### config.mk
export PLATFORM = asap7
export DESIGN_NAME = mac_requant
export DESIGN_NICKNAME = d
export VERILOG_FILES = /design/src/rtl/mac_requant_pkg.sv /design/src/rtl/requant_fifo.sv /design/src/rtl/mac_requant.sv
export SDC_FILE = /design/constraint.sdc
export NUM_CORES = 1
export LEC_CHECK = 0
export BUFFER_PORTS_ARGS = -buffer_cell BUFx2_ASAP7_75t_R
export CAP_MARGIN = 15
export CORE_MARGIN = 1.5
export CORE_UTILIZATION = 42
export CORNER = WC
export CTS_CLUSTER_SIZE = 14
export DETAILED_ROUTE_END_ITERATION = 10
export PLACE_DENSITY = 0.64
export SYNTH_ARGS = -nofsm -noshare
export SYNTH_HDL_FRONTEND = slang
export SYNTH_HIERARCHICAL = 1
export SYNTH_MINIMUM_KEEP_SIZE = 0
export SYNTH_SLANG_ARGS = --single-unit
### constraint.sdc
# times in ps, capacitances in fF
create_clock -name clk -period 3980 [get_ports clk]
set_input_delay 796 -clock clk [delete_from_list [all_inputs] [get_ports clk]]
set_output_delay 796 -clock clk [all_outputs]
set_load 5 [all_outputs]
### src/rtl/mac_requant_pkg.sv
// Shared types, default widths and output saturation limits for the mac_requant block.
package mac_requant_pkg;

   typedef enum logic {
      IDLE  = 1'b0,
      ACCUM = 1'b1
   } state_t;

   localparam int DEF_IN_WIDTH   = 38;
   localparam int DEF_PASS_BITS  = 6;
   localparam int DEF_OUT_WIDTH  = 16;
   localparam int DEF_FIFO_DEPTH = 4;

   function automatic longint sat_hi(input int w);
      return (64'sd1 <<< (w - 1)) - 64'sd1;
   endfunction

   function automatic longint sat_lo(input int w);
      return -(64'sd1 <<< (w - 1));
   endfunction

endpackage

### src/rtl/requant_fifo.sv
// Synchronous output buffer with occupancy count; head word reads as zero while empty.
module requant_fifo #(
   parameter int WIDTH = 16,
   parameter int DEPTH = 4
) (
   input  logic                     clk,
   input  logic                     arst_n_in,
   input  logic                     push,
   input  logic [WIDTH-1:0]         push_data,
   input  logic                     pop,
   output logic [WIDTH-1:0]         pop_data,
   output logic [$clog2(DEPTH):0]   count,
   output logic                     empty
);
   localparam int AW = $clog2(DEPTH);
   localparam logic [AW:0] FULL_C = DEPTH[AW:0];

   logic [WIDTH-1:0] mem [DEPTH];
   logic [AW-1:0]    wr_ptr;
   logic [AW-1:0]    rd_ptr;
   logic             full;
   logic             do_push;
   logic             do_pop;

   assign empty    = (count == '0);
   assign full     = (count == FULL_C);
   assign do_pop   = pop && !empty;
   assign do_push  = push && (!full || do_pop);
   assign pop_data = empty ? '0 : mem[rd_ptr];

   always_ff @(posedge clk or negedge arst_n_in) begin
      if (!arst_n_in) begin
         wr_ptr <= '0;
         rd_ptr <= '0;
         count  <= '0;
      end else begin
         if (do_push) wr_ptr <= wr_ptr + 1'b1;
         if (do_pop)  rd_ptr <= rd_ptr + 1'b1;
         case ({do_push, do_pop})
            2'b10:   count <= count + 1'b1;
            2'b01:   count <= count - 1'b1;
            default: count <= count;
         endcase
      end
   end

   always_ff @(posedge clk) begin
      if (do_push) mem[wr_ptr] <= push_data;
   end

endmodule

### src/rtl/mac_requant.sv
// mac_requant: accumulates multi-pass partial sums, then rounds, shifts and saturates into an output FIFO.
// Build macro MAC_REQUANT_RELU_EN clamps negative results to zero ahead of saturation.
module mac_requant
   import mac_requant_pkg::*;
#(
   parameter int IN_WIDTH   = DEF_IN_WIDTH,
   parameter int PSUM_WIDTH = IN_WIDTH + DEF_PASS_BITS,
   parameter int OUT_WIDTH  = DEF_OUT_WIDTH,
   parameter int FIFO_DEPTH = DEF_FIFO_DEPTH
) (
   input  logic                  clk,
   input  logic                  arst_n_in,
   input  logic                  in_valid,
   output logic                  in_ready,
   input  logic [IN_WIDTH-1:0]   in_data,
   input  logic                  in_last,
   input  logic [PSUM_WIDTH-1:0] bias,
   input  logic [5:0]            shift_amt,
   output logic                  out_valid,
   input  logic                  out_ready,
   output logic [OUT_WIDTH-1:0]  out_data,
   output logic                  sat_flag,
   output logic                  pass_err,
   input  logic                  clr_flags
);
   localparam int RW = PSUM_WIDTH + 1;
   localparam int CW = $clog2(FIFO_DEPTH) + 1;
   localparam longint SAT_HI_L = sat_hi(OUT_WIDTH);
   localparam longint SAT_LO_L = sat_lo(OUT_WIDTH);
   localparam logic signed [RW-1:0] SAT_HI = SAT_HI_L[RW-1:0];
   localparam logic signed [RW-1:0] SAT_LO = SAT_LO_L[RW-1:0];
   localparam logic [CW:0] DEPTH_C = FIFO_DEPTH[CW:0];

   function automatic logic signed [RW-1:0] round_shift(input logic signed [PSUM_WIDTH-1:0] v,
                                                        input logic [5:0] sh);
      logic signed [RW-1:0] ext;
      logic [RW-1:0]        half;
      ext  = {v[PSUM_WIDTH-1], v};
      half = '0;
      if (sh != 6'd0) half = {{(RW-1){1'b0}}, 1'b1} << (sh - 6'd1);
      return (ext + $signed(half)) >>> sh;
   endfunction

   function automatic logic signed [OUT_WIDTH-1:0] saturate(input logic signed [RW-1:0] v);
      if (v > SAT_HI) return SAT_HI[OUT_WIDTH-1:0];
      if (v < SAT_LO) return SAT_LO[OUT_WIDTH-1:0];
      return v[OUT_WIDTH-1:0];
   endfunction

   function automatic logic clamps(input logic signed [RW-1:0] v);
      return (v > SAT_HI) || (v < SAT_LO);
   endfunction

   state_t                        state_q, state_d;
   logic signed [PSUM_WIDTH-1:0]  psum_q, psum_d;
   logic signed [PSUM_WIDTH-1:0]  in_ext, base, sum;
   logic [5:0]                    cnt_q, cnt_d;
   logic                          accept, emit, force_last;
   logic signed [PSUM_WIDTH-1:0]  sum_p0;
   logic                          vld_p0;
   logic signed [RW-1:0]          shifted, relu;
   logic signed [OUT_WIDTH-1:0]   q_data;
   logic                          q_clamped;
   logic [CW-1:0]                 fifo_count;
   logic                          fifo_empty;
   logic [CW:0]                   occ;

   // Room is reserved for the value sitting in the requant stage so nothing is ever dropped.
   assign occ      = {1'b0, fifo_count} + {{CW{1'b0}}, vld_p0};
   assign in_ready = arst_n_in && (occ < DEPTH_C);
   assign accept   = in_valid && in_ready;

   assign in_ext = {{(PSUM_WIDTH-IN_WIDTH){in_data[IN_WIDTH-1]}}, in_data};
   assign base   = (state_q == IDLE) ? bias : psum_q;
   assign sum    = base + in_ext;

   always_comb begin
      state_d    = state_q;
      psum_d     = psum_q;
      cnt_d      = cnt_q;
      emit       = 1'b0;
      force_last = 1'b0;
      if (accept) begin
         force_last = !in_last && (cnt_q == 6'd63);
         emit       = in_last || force_last;
         if (emit) begin
            state_d = IDLE;
            psum_d  = '0;
            cnt_d   = '0;
         end else begin
            state_d = ACCUM;
            psum_d  = sum;
            cnt_d   = cnt_q + 6'd1;
         end
      end
   end

   // p0: accumulator and emitted-sum register
   always_ff @(posedge clk or negedge arst_n_in) begin
      if (!arst_n_in) begin
         state_q <= IDLE;
         psum_q  <= '0;
         cnt_q   <= '0;
         sum_p0  <= '0;
         vld_p0  <= 1'b0;
      end else begin
         state_q <= state_d;
         psum_q  <= psum_d;
         cnt_q   <= cnt_d;
         vld_p0  <= emit;
         if (emit) sum_p0 <= sum;
      end
   end

   // p1: round, shift, optional ReLU, saturate, then push into the FIFO
   always_comb begin
      shifted = round_shift(sum_p0, shift_amt);
`ifdef MAC_REQUANT_RELU_EN
      relu = shifted[RW-1] ? '0 : shifted;
`else
      relu = shifted;
`endif
      q_data    = saturate(relu);
      q_clamped = clamps(relu);
   end

   always_ff @(posedge clk or negedge arst_n_in) begin
      if (!arst_n_in) begin
         sat_flag <= 1'b0;
         pass_err <= 1'b0;
      end else begin
         if (clr_flags)            sat_flag <= 1'b0;
         if (vld_p0 && q_clamped)  sat_flag <= 1'b1;
         if (clr_flags)            pass_err <= 1'b0;
         if (force_last)           pass_err <= 1'b1;
      end
   end

   requant_fifo #(
      .WIDTH (OUT_WIDTH),
      .DEPTH (FIFO_DEPTH)
   ) u_fifo (
      .clk       (clk),
      .arst_n_in (arst_n_in),
      .push      (vld_p0),
      .push_data (q_data),
      .pop       (out_ready),
      .pop_data  (out_data),
      .count     (fifo_count),
      .empty     (fifo_empty)
   );

   assign out_valid = !fifo_empty;

endmodule
* Yosys cells after proc, flatten, opt, wreduce, memory -nomap -nowiden
Memories as Yosys holds them, arrays and structs flattened.
Cells that the tools add are included.
** Cells by class
- Add/subtract/negate cells :: 9
- $lt $le $gt $ge :: 3
- Equal/unequal tests :: 4
- Shifts and indexed selects :: 2
- Muxes and demuxes :: 21
- Reductions and logical operators :: 17
** Operators with widths (count)
- $mux 44 :: 2
- $mux 16 :: 5
- $add 44x45->45 :: 1
- $gt 45x16->1 const B :: 1
- $lt 45x16->1 const B :: 1
- $mux 45 :: 1
- $shl 1x6->45 const A :: 1
- $sshr 45x6->45 :: 1
- $add 44x38->44 :: 1
- $mux 1 :: 11
- $add 6x1->6 const B :: 1
- $eq 6x6->1 const B :: 1
- $logic_and 1x1->1 :: 6
- $mux 6 :: 1
- $pmux 3 s2 :: 1
- $reduce_bool 2->1 :: 3
- $reduce_bool 6->1 :: 1
- $sub 6x1->6 const B :: 1
- $add 2x1->2 const B :: 2
- $add 3x1->4 :: 1
- $lt 4x3->1 const B :: 1
- $add 3x1->3 const B :: 1
- $eq 3x3->1 const B :: 1
- $logic_not 1->1 :: 3
- 5 further kinds :: 7
** Word-level totals
- Flip-flop bits (word level) :: 105
- Bits in writable memories :: 64
- Output and inout port bits :: 20
- Word-level logic and storage cells :: 67
- Memories :: 1
** Memories
- u_fifo.mem :: depth 4, bits a word 16, rd ports 1, clocked after Yosys merged registers in 0, wr ports 1, line requant_fifo.sv:18 : logic [WIDTH-1:0] mem [DEPTH];

* Depth between registers and ports, before layout
Gate-level depths: netlist of the first run.
- Depth in word-level cells :: 10
- Mapped depth :: 34

* Hierarchy
The synthesis of the first run kept the hierarchy.
** Modules (own cells, without submodules)
- mac_requant :: times used 1, cells each 2202, area an instance 259.859 um^2
- requant_fifo :: times used 1, cells each 384, area an instance 49.922 um^2

* Worst setup path after synthesis of the first run
No wires, ideal clock.
- Path type :: input -> register
- Start :: input shift_amt[1]
- End :: memory u_fifo.mem[3][14]
- Setup time :: 9.2 ps
- Arrival time :: 2062.9 ps
- Required time :: 3970.8 ps
- Path slack :: 1907.9 ps
- Cell stages on the path :: 27
- Path buffers :: 5
- Cell sequence :: BUFx3 > INVx1 > BUFx2 > NAND2x1 > BUFx2 > OR3x1 > FAx1 > INVx1 > MAJx2 > MAJx2 > OA21x2 > OR4x1 > AND2x2 > OR5x1 > AND4x1 > OR4x1 > AND3x1 > OA221x2 > OR4x1 > AO21x1 > OR5x1 > BUFx2 > OR3x1 > OA211x2 > BUFx3 > OR3x1 > OA21x2
** Between the ends
- Word-level cells in the longest chain between the ends :: 10
** RTL lines
- from (decl) :: line mac_requant.sv:18 : input logic [5:0] shift_amt,
- $sub 6x1->6 :: line mac_requant.sv:40 : if (sh != 6'd0) half = {{(RW-1){1'b0}}, 1'b1} << (sh - 6'd1);
- $shl 1x6->45 :: line mac_requant.sv:40
- $mux 45 :: line mac_requant.sv:40
- $add 44x45->45 :: line mac_requant.sv:41 : return (ext + $signed(half)) >>> sh;
- $sshr 45x6->45 * :: line mac_requant.sv:41
- $lt 45x16->1 :: line mac_requant.sv:46 : if (v < SAT_LO) return SAT_LO[OUT_WIDTH-1:0];
- $mux 1 (2 in series) :: line mac_requant.sv:46
- $mux 16 :: line mac_requant.sv:47 : return v[OUT_WIDTH-1:0];
- $mux 16 * :: line mac_requant.sv:46
- net q_data[14] :: line mac_requant.sv:62 : logic signed [OUT_WIDTH-1:0] q_data;
- to (decl) :: line requant_fifo.sv:18
The timed path passes the listed nets; every way through them passes the cells marked *. The select of a mux whose other input is x is not followed.

* Worst setup path in the final report of the first run
- Start :: input shift_amt[0]
- End :: memory u_fifo.mem[3][1]
Same word-level chain as after synthesis.

==> run_results.csv, run 1 <==
group,metric,value,unit
status,status,"complete, no violations",
synthesis,synth_fa_ha_area_share,1.85,%
pwr,max-vdd-ir-drop,0.661,mV
timing,fin_crit_sh,59.0,%
synthesis,synth-simple-area-share,29.5,%
timing,skew,23.9,ps
clock_tree,cts-buffers-inserted,17,
synthesis,ys_seq_area_share,18.9,%
routing,m2_length,3.17,mm
placed_design,gp_congestion,0.634,
setup_path,end_kind,"register",
clock_tree,clockBufferDepth,2,
timing,setup_viol,0,
global_route,grt_use_total,11.2,%
clock_tree,clk_pin_slew,23,ps
pwr,p_leak,3480,nW
synthesis,synth-compound-area-share,34.8,%
routing,ant_nets,0,
timing,tightest_slew,263,ps
placed_design,dpl.hpwl,6.74,mm
die,coreArea,732,um^2
die,initial_core_util,42.3,%
layout,syn2layout_area_growth,5.67,%
routing,via_per_inst,8.81,
synthesis,ys_seq_elements,169,
global_route,grt_pass1_wl,12.9,mm
clock_tree,cts_sinks,169,
layout,final_cell_area,327,um^2
clock_tree,hold_buffers,0,
synthesis,avgSynthCellArea,0.120,um^2
setup_path,worstSetupPathType,"primary input to register",
setup_path,critical_path_required,4082,ps
pwr,powerDensity,1000,mW/mm^2
routing,wl_m3,4.32,mm
clock_tree,cts_resized,0,
synthesis,syn_inst,2586,
placed_design,dp_cells,2893,
synthesis,async_flop_share,62.1,%
clock_tree,cts_root_buffer,"BUFx8",
global_route,grt_pass1_vias,22600,
layout,drive_gt1_share,39.6,%
routing,routed-via-count,25800,
routing,dr_wl_m4,925,um
synthesis,synth_comb_area_leader,"compound AO/OA/AOI/OAI gates",
placed_design,port_buffers,113,
die,die_w,30.2,um
clock_tree,htreeDepth,4,
routing,routed_wl,8.73,mm
clock_tree,clk-insertion-delay-late,134,ps
timing,rsz0062_at_grt,"false",
layout,nets,2760,
layout,layout_commonest_cell,"AO21x1",
timing,period_needed,2346,ps
global_route,grt_start_max_net_pins,68,
setup_path,crit_arrival,2449,ps
timing,slew_headroom,17.7,%
die,ios,114,
routing,drt_iter0_markers,611,
min_path,min_path_type,"register to register",
timing,clock.fmax,426,MHz
die,die-area,910,um^2
die,row_count,100,
job,drv_cap,0,
die,die_h,30.2,um
placed_design,dpl-instance-area,318,um^2
timing,hold_viol_final,0,
synthesis,synth_xor_area_share,8.24,%
layout,layout_common_cells,"AO21x1, OA21x2, NAND2x1, AND2x2, OR3x1",
synthesis,yosysWarnings,33,
setup_path,startpoint_type,"primary input",
clock_tree,postCtsSetupBuffers,0,
routing,drt-pass1-iter-count,4,
setup_path,cp_max_fo,37,
synthesis,ys_types,49,
timing,final.setup.tns,0,ps
routing,wl_per_cell,2.99,um
clock_tree,cts_tree,"done",
synthesis,syn_area,310,um^2
global_route,overflow,0,
routing,drcViolationCount,0,
timing,final_max_slew_viol_count,0,
synthesis,synth_ff_type,"DFFASRHQNx1",
layout,final_cell_count_no_fill,2925,
layout,num_antenna_cells,0,
-- registers in the layout, indices dropped and copies added (netlist names) --
register and cells:
u_fifo/count 3, sat_flag 1, psum_q 44, u_fifo/mem 64, pass_err 1, sum_p0 44
u_fifo/wr_ptr 2, u_fifo/rd_ptr 2, cnt_q 6, state_q 1, vld_p0 1
-- where the power goes --
| part | total (W) | switching, W | leakage (nW) | internal, W |
|---|---|---|---|---|
| registers | 0.0000819 | 0.0000186 | 447 | 0.0000628 |
| logic | 0.000197 | 0.0000986 | 2870 | 0.0000959 |
| clock network | 0.0000486 | 0.0000222 | 164 | 0.0000262 |
| total | 0.000328 | 0.000140 | 3480 | 0.000185 |
-- kinds of logic after synthesis --
kind of cell | Yosys count
AOI/OAI and AO/OA | 898
xor gates and xnor gates | 159
adders and majority gates | 41
buffers and inverters | 330
DFF | 169
other | 2
and+or+nand+nor | 987
-- layout make-up --
class	instances	area, um^2
Inverter	139	6.21
Clock inverter	15	4.07
Sequential cell	169	58.5
Tap cell	251	7.32
Tie cell	105	4.59
Multi-Input combinational cell	2085	231
Timing Repair Buffer	144	10.8
Clock buffer	17	5.31
Fill cell	3752	405
-- critical path, cell delays in order --
cell and delay, ps:
BUFx3 76, BUFx2 128, OR2x2 105, OR5x1 74
XNOR2x2 71, OR4x1 84, OA21x2 44, OA31x2 46
AO21x1 51, AO21x1 77, NAND2x1 107, INVx1 135
AO21x1 75, OA211x2 55, AO221x1 61, OA222x2 58
OR4x1 52, OR5x1 105, OA21x2 71, AO21x1 53
OR3x1 49, OA21x2 28
-- layer usage --
metal / share of wire (%) / vias up / GRT usage (%)
M3: 50 / 1809 / 23.0
M4: 11 / 178 / 2.97
M7: 0.19 / - / 0.185
M2: 36 / 14300 / 25.2
M1: - / 9477 / -
M6: 0.092 / 4 / 0.0944
M5: 3.3 / 5 / 2.95
-- stage by stage --
stage	hold slack [ps]	worst slack, ps	power [W]	utilization (%)
2_1_floorplan	77.4	1908	0.000253	-
3_3_place_gp	82.4	1590	0.000276	43.4
3_5_place_dp	83.4	1564	0.000278	43.4
4_1_cts	84.0	1684	0.000326	44.7
5_1_grt	86.7	1619	0.000339	44.7
6_report	84.5	1634	0.000328	44.7
-- path summary, 6_finish.rpt --
path / start / cells after the start / slack (ps) / to
hold reg to reg: psum_q[7] / 1 / 84 / psum_q[7]
setup reg to reg: sum_p0[18] / 19 / 2514 / u_fifo/mem[3][1]
max in group asynchronous: arst_n_in / 2 / 3126 / sum_p0[17]
hold / removal: psum_q[7] / 1 / 84 / psum_q[7]
min in group asynchronous: arst_n_in / 1 / 674 / psum_q[25]
setup / recovery: shift_amt[0] / 22 / 1634 / u_fifo/mem[3][1]
-- cell usage after synthesis, drive strengths merged (47+ instances only) --
master,n,area share (%)
AO21,238,6.8
OA21,214,7.1
NAND2,210,5.9
BUF,191,4.7
AND2,178,5.0
INV,139,2.0
OR3,139,3.9
XNOR2,126,6.5
OA211,112,4.2
DFFASRHQN,105,13
AND3,103,2.9
NOR2,100,2.8
OR2,71,2.0
OR4,66,2.2
DFFHQN,64,6.0
OAI21,54,2.0
AOI21,48,1.8
AND4,47,1.5
Power figures use the tool's default switching activity.
==> run 2, diff against run 1 <==
--- a/config.mk
+++ b/config.mk
@@ -12,7 +12,7 @@
 export CORNER = WC
 export CTS_CLUSTER_SIZE = 14
 export DETAILED_ROUTE_END_ITERATION = 10
-export PLACE_DENSITY = 0.64
+export PLACE_DENSITY = 0.67
 export SYNTH_ARGS = -nofsm -noshare
 export SYNTH_HDL_FRONTEND = slang
 export SYNTH_HIERARCHICAL = 1
==> constraint.sdc (replaced) <==
# times in ps, capacitances in fF
create_clock -name clk -period 1946 [get_ports clk]
set_input_delay 389.2 -clock clk [delete_from_list [all_inputs] [get_ports clk]]
set_output_delay 389.2 -clock clk [all_outputs]
set_load 5 [all_outputs]
==> run_results.csv, run 2 (synthesized netlist as in run 1, its figures left out) <==
group,metric,value,unit
placed_design,dpl-instance-area,318,um^2
die,initial_core_util,42.3,%
timing,rsz0062_at_grt,"false",
setup_path,critical_path_required,2048,ps
clock_tree,clk-insertion-delay-late,124,ps
min_path,whs_path_depth,1,
die,die_h,30.2,um
timing,setup_viol,0,
pwr,max-vdd-ir-drop,1.37,mV
timing,tightest_slew,259,ps
layout,top_register,"u_fifo/mem",
die,coreArea,732,um^2
routing,drcViolationCount,0,
clock_tree,cts-buffers-inserted,17,
layout,drive_gt1_share,39.7,%
routing,routed_wl,8.60,mm
layout,top_regs,"u_fifo/mem x64, psum_q x44, sum_p0 x44",
layout,final_cell_area,327,um^2
setup_path,end_kind,"register",
setup_path,startpoint_type,"primary input",
placed_design,port_buffers,113,
routing,ant_nets,0,
die,ios,114,
layout,nets,2763,
timing,period_needed,1659,ps
job,drv_cap,0,
global_route,overflow,0,
timing,skew,12.9,ps
timing,slew_headroom,19.0,%
global_route,grt_start_max_net_pins,66,
setup_path,cp_max_fo,55,
clock_tree,cts_root_buffer,"BUFx8",
routing,drt-pass1-iter-count,4,
pwr,p_leak,3470,nW
global_route,grt_pass1_wl,12.8,mm
die,row_count,100,
global_route,grt_use_total,11.0,%
clock_tree,cts_resized,0,
min_path,min_path_type,"register to register",
clock_tree,postCtsSetupBuffers,0,
layout,layout_commonest_cell,"AO21x1",
clock_tree,clk_pin_slew,22,ps
routing,drt_iter0_markers,621,
clock_tree,htreeDepth,4,
clock_tree,cts_tree,"done",
die,die_w,30.2,um
timing,final.setup.tns,0,ps
status,status,"complete, no violations",
placed_design,gp_congestion,0.641,
timing,fin_ws,287,ps
clock_tree,clockBufferDepth,2,
layout,num_antenna_cells,0,
routing,wl_per_cell,2.94,um
timing,fin_crit_sh,85.3,%
placed_design,preCtsSetupSlack,217,ps
global_route,grt_pass1_vias,23000,
layout,layout_common_cells,"AO21x1, OA21x2, NAND2x1, AND2x2, OR3x1",
die,die-area,910,um^2
setup_path,worstSetupPathType,"primary input to register",
timing,final_max_slew_viol_count,0,
pwr,design_power_total,0.000663,W
layout,utilization,44.7,%
routing,routed-via-count,26200,
clock_tree,cts_sinks,169,
setup_path,crit_arrival,1761,ps
setup_path,r2r_cells,27,
routing,via_per_inst,8.95,
timing,hold_viol_final,0,
placed_design,dpl.hpwl,6.65,mm
timing,clock.fmax,603,MHz
layout,largest_register_ffs,64,
layout,syn2layout_area_growth,5.56,%
clock_tree,hold_buffers,0,
pwr,powerDensity,2030,mW/mm^2
==> run 2: changes by cell type in the layout (fill, tap and decap cells not counted) <==
cell and delta:
CKINVDCx5p33 +2, INVx3 +3, INVx13 -1, INVx5 +1, CKINVDCx8 -3, INVx11 -3, BUFx5 +1, CKINVDCx11 -1
BUFx10 +1, CKINVDCx10 +1, BUFx3 +2
==> run 2: layout make-up <==
cell class	instances	area (um^2)
inverter	139	6.21
clock buffer	18	5.51
sequential	169	58.5
tie	105	4.59
tap	251	7.32
clock inverter	14	3.25
fill	3620	405
multi-input combinational	2085	231
timing repair buffer	147	11.1
==> run 2: final timing paths <==
| path | to | slack, ps | startpoint |
|---|---|---|---|
| max in group asynchronous | sum_p0[27] | 1474 | arst_n_in |
| hold reg to reg | psum_q[42] | 84 | psum_q[42] |
| hold / removal | psum_q[42] | 84 | psum_q[42] |
| setup reg to reg | psum_q[39] | 501 | state_q |
| min in group asynchronous | psum_q[28] | 286 | arst_n_in |
| setup / recovery | u_fifo/mem[3][9] | 287 | shift_amt[0] |
==> run 2: stage by stage <==
stage | hold WS, ps | cells
CTS | 83.2 | 2928
global route | 85.6 | 2928
finish | 83.7 | 2928
global placement | 82.9 | 2896
floorplan | 77.4 | 2689
detailed placement | 82.6 | 2896
==> run 2: per-layer routing <==
metal / wire length, um / global-route usage [%]
M5: 309 / 3.02
M6: 1 / 0
M3: 4260 / 22.8
M7: 0 / 0
M4: 1010 / 2.88
M2: 3030 / 24.9
==> run 2: worst max-delay path: stages <==
cell and delay (ps):
BUFx3 73, BUFx5 110, OR5x1 92, XNOR2x2 75, OR4x1 80, OA21x2 44
OA31x2 45, AO21x1 50, AO21x1 81, NAND2x1 43, INVx1 34, AO21x1 53
OA211x2 55, AO221x1 64, OA222x2 59, OR4x1 52, OR5x1 104, OA21x2 70
AO21x1 51, OR3x1 49, OA21x2 29
==> run 2: power breakdown <==
group / internal, W / switching [W]
clock: 0.0000526 / 0.0000418
combinational: 0.000196 / 0.000202
sequential: 0.000129 / 0.0000378
total: 0.000378 / 0.000282
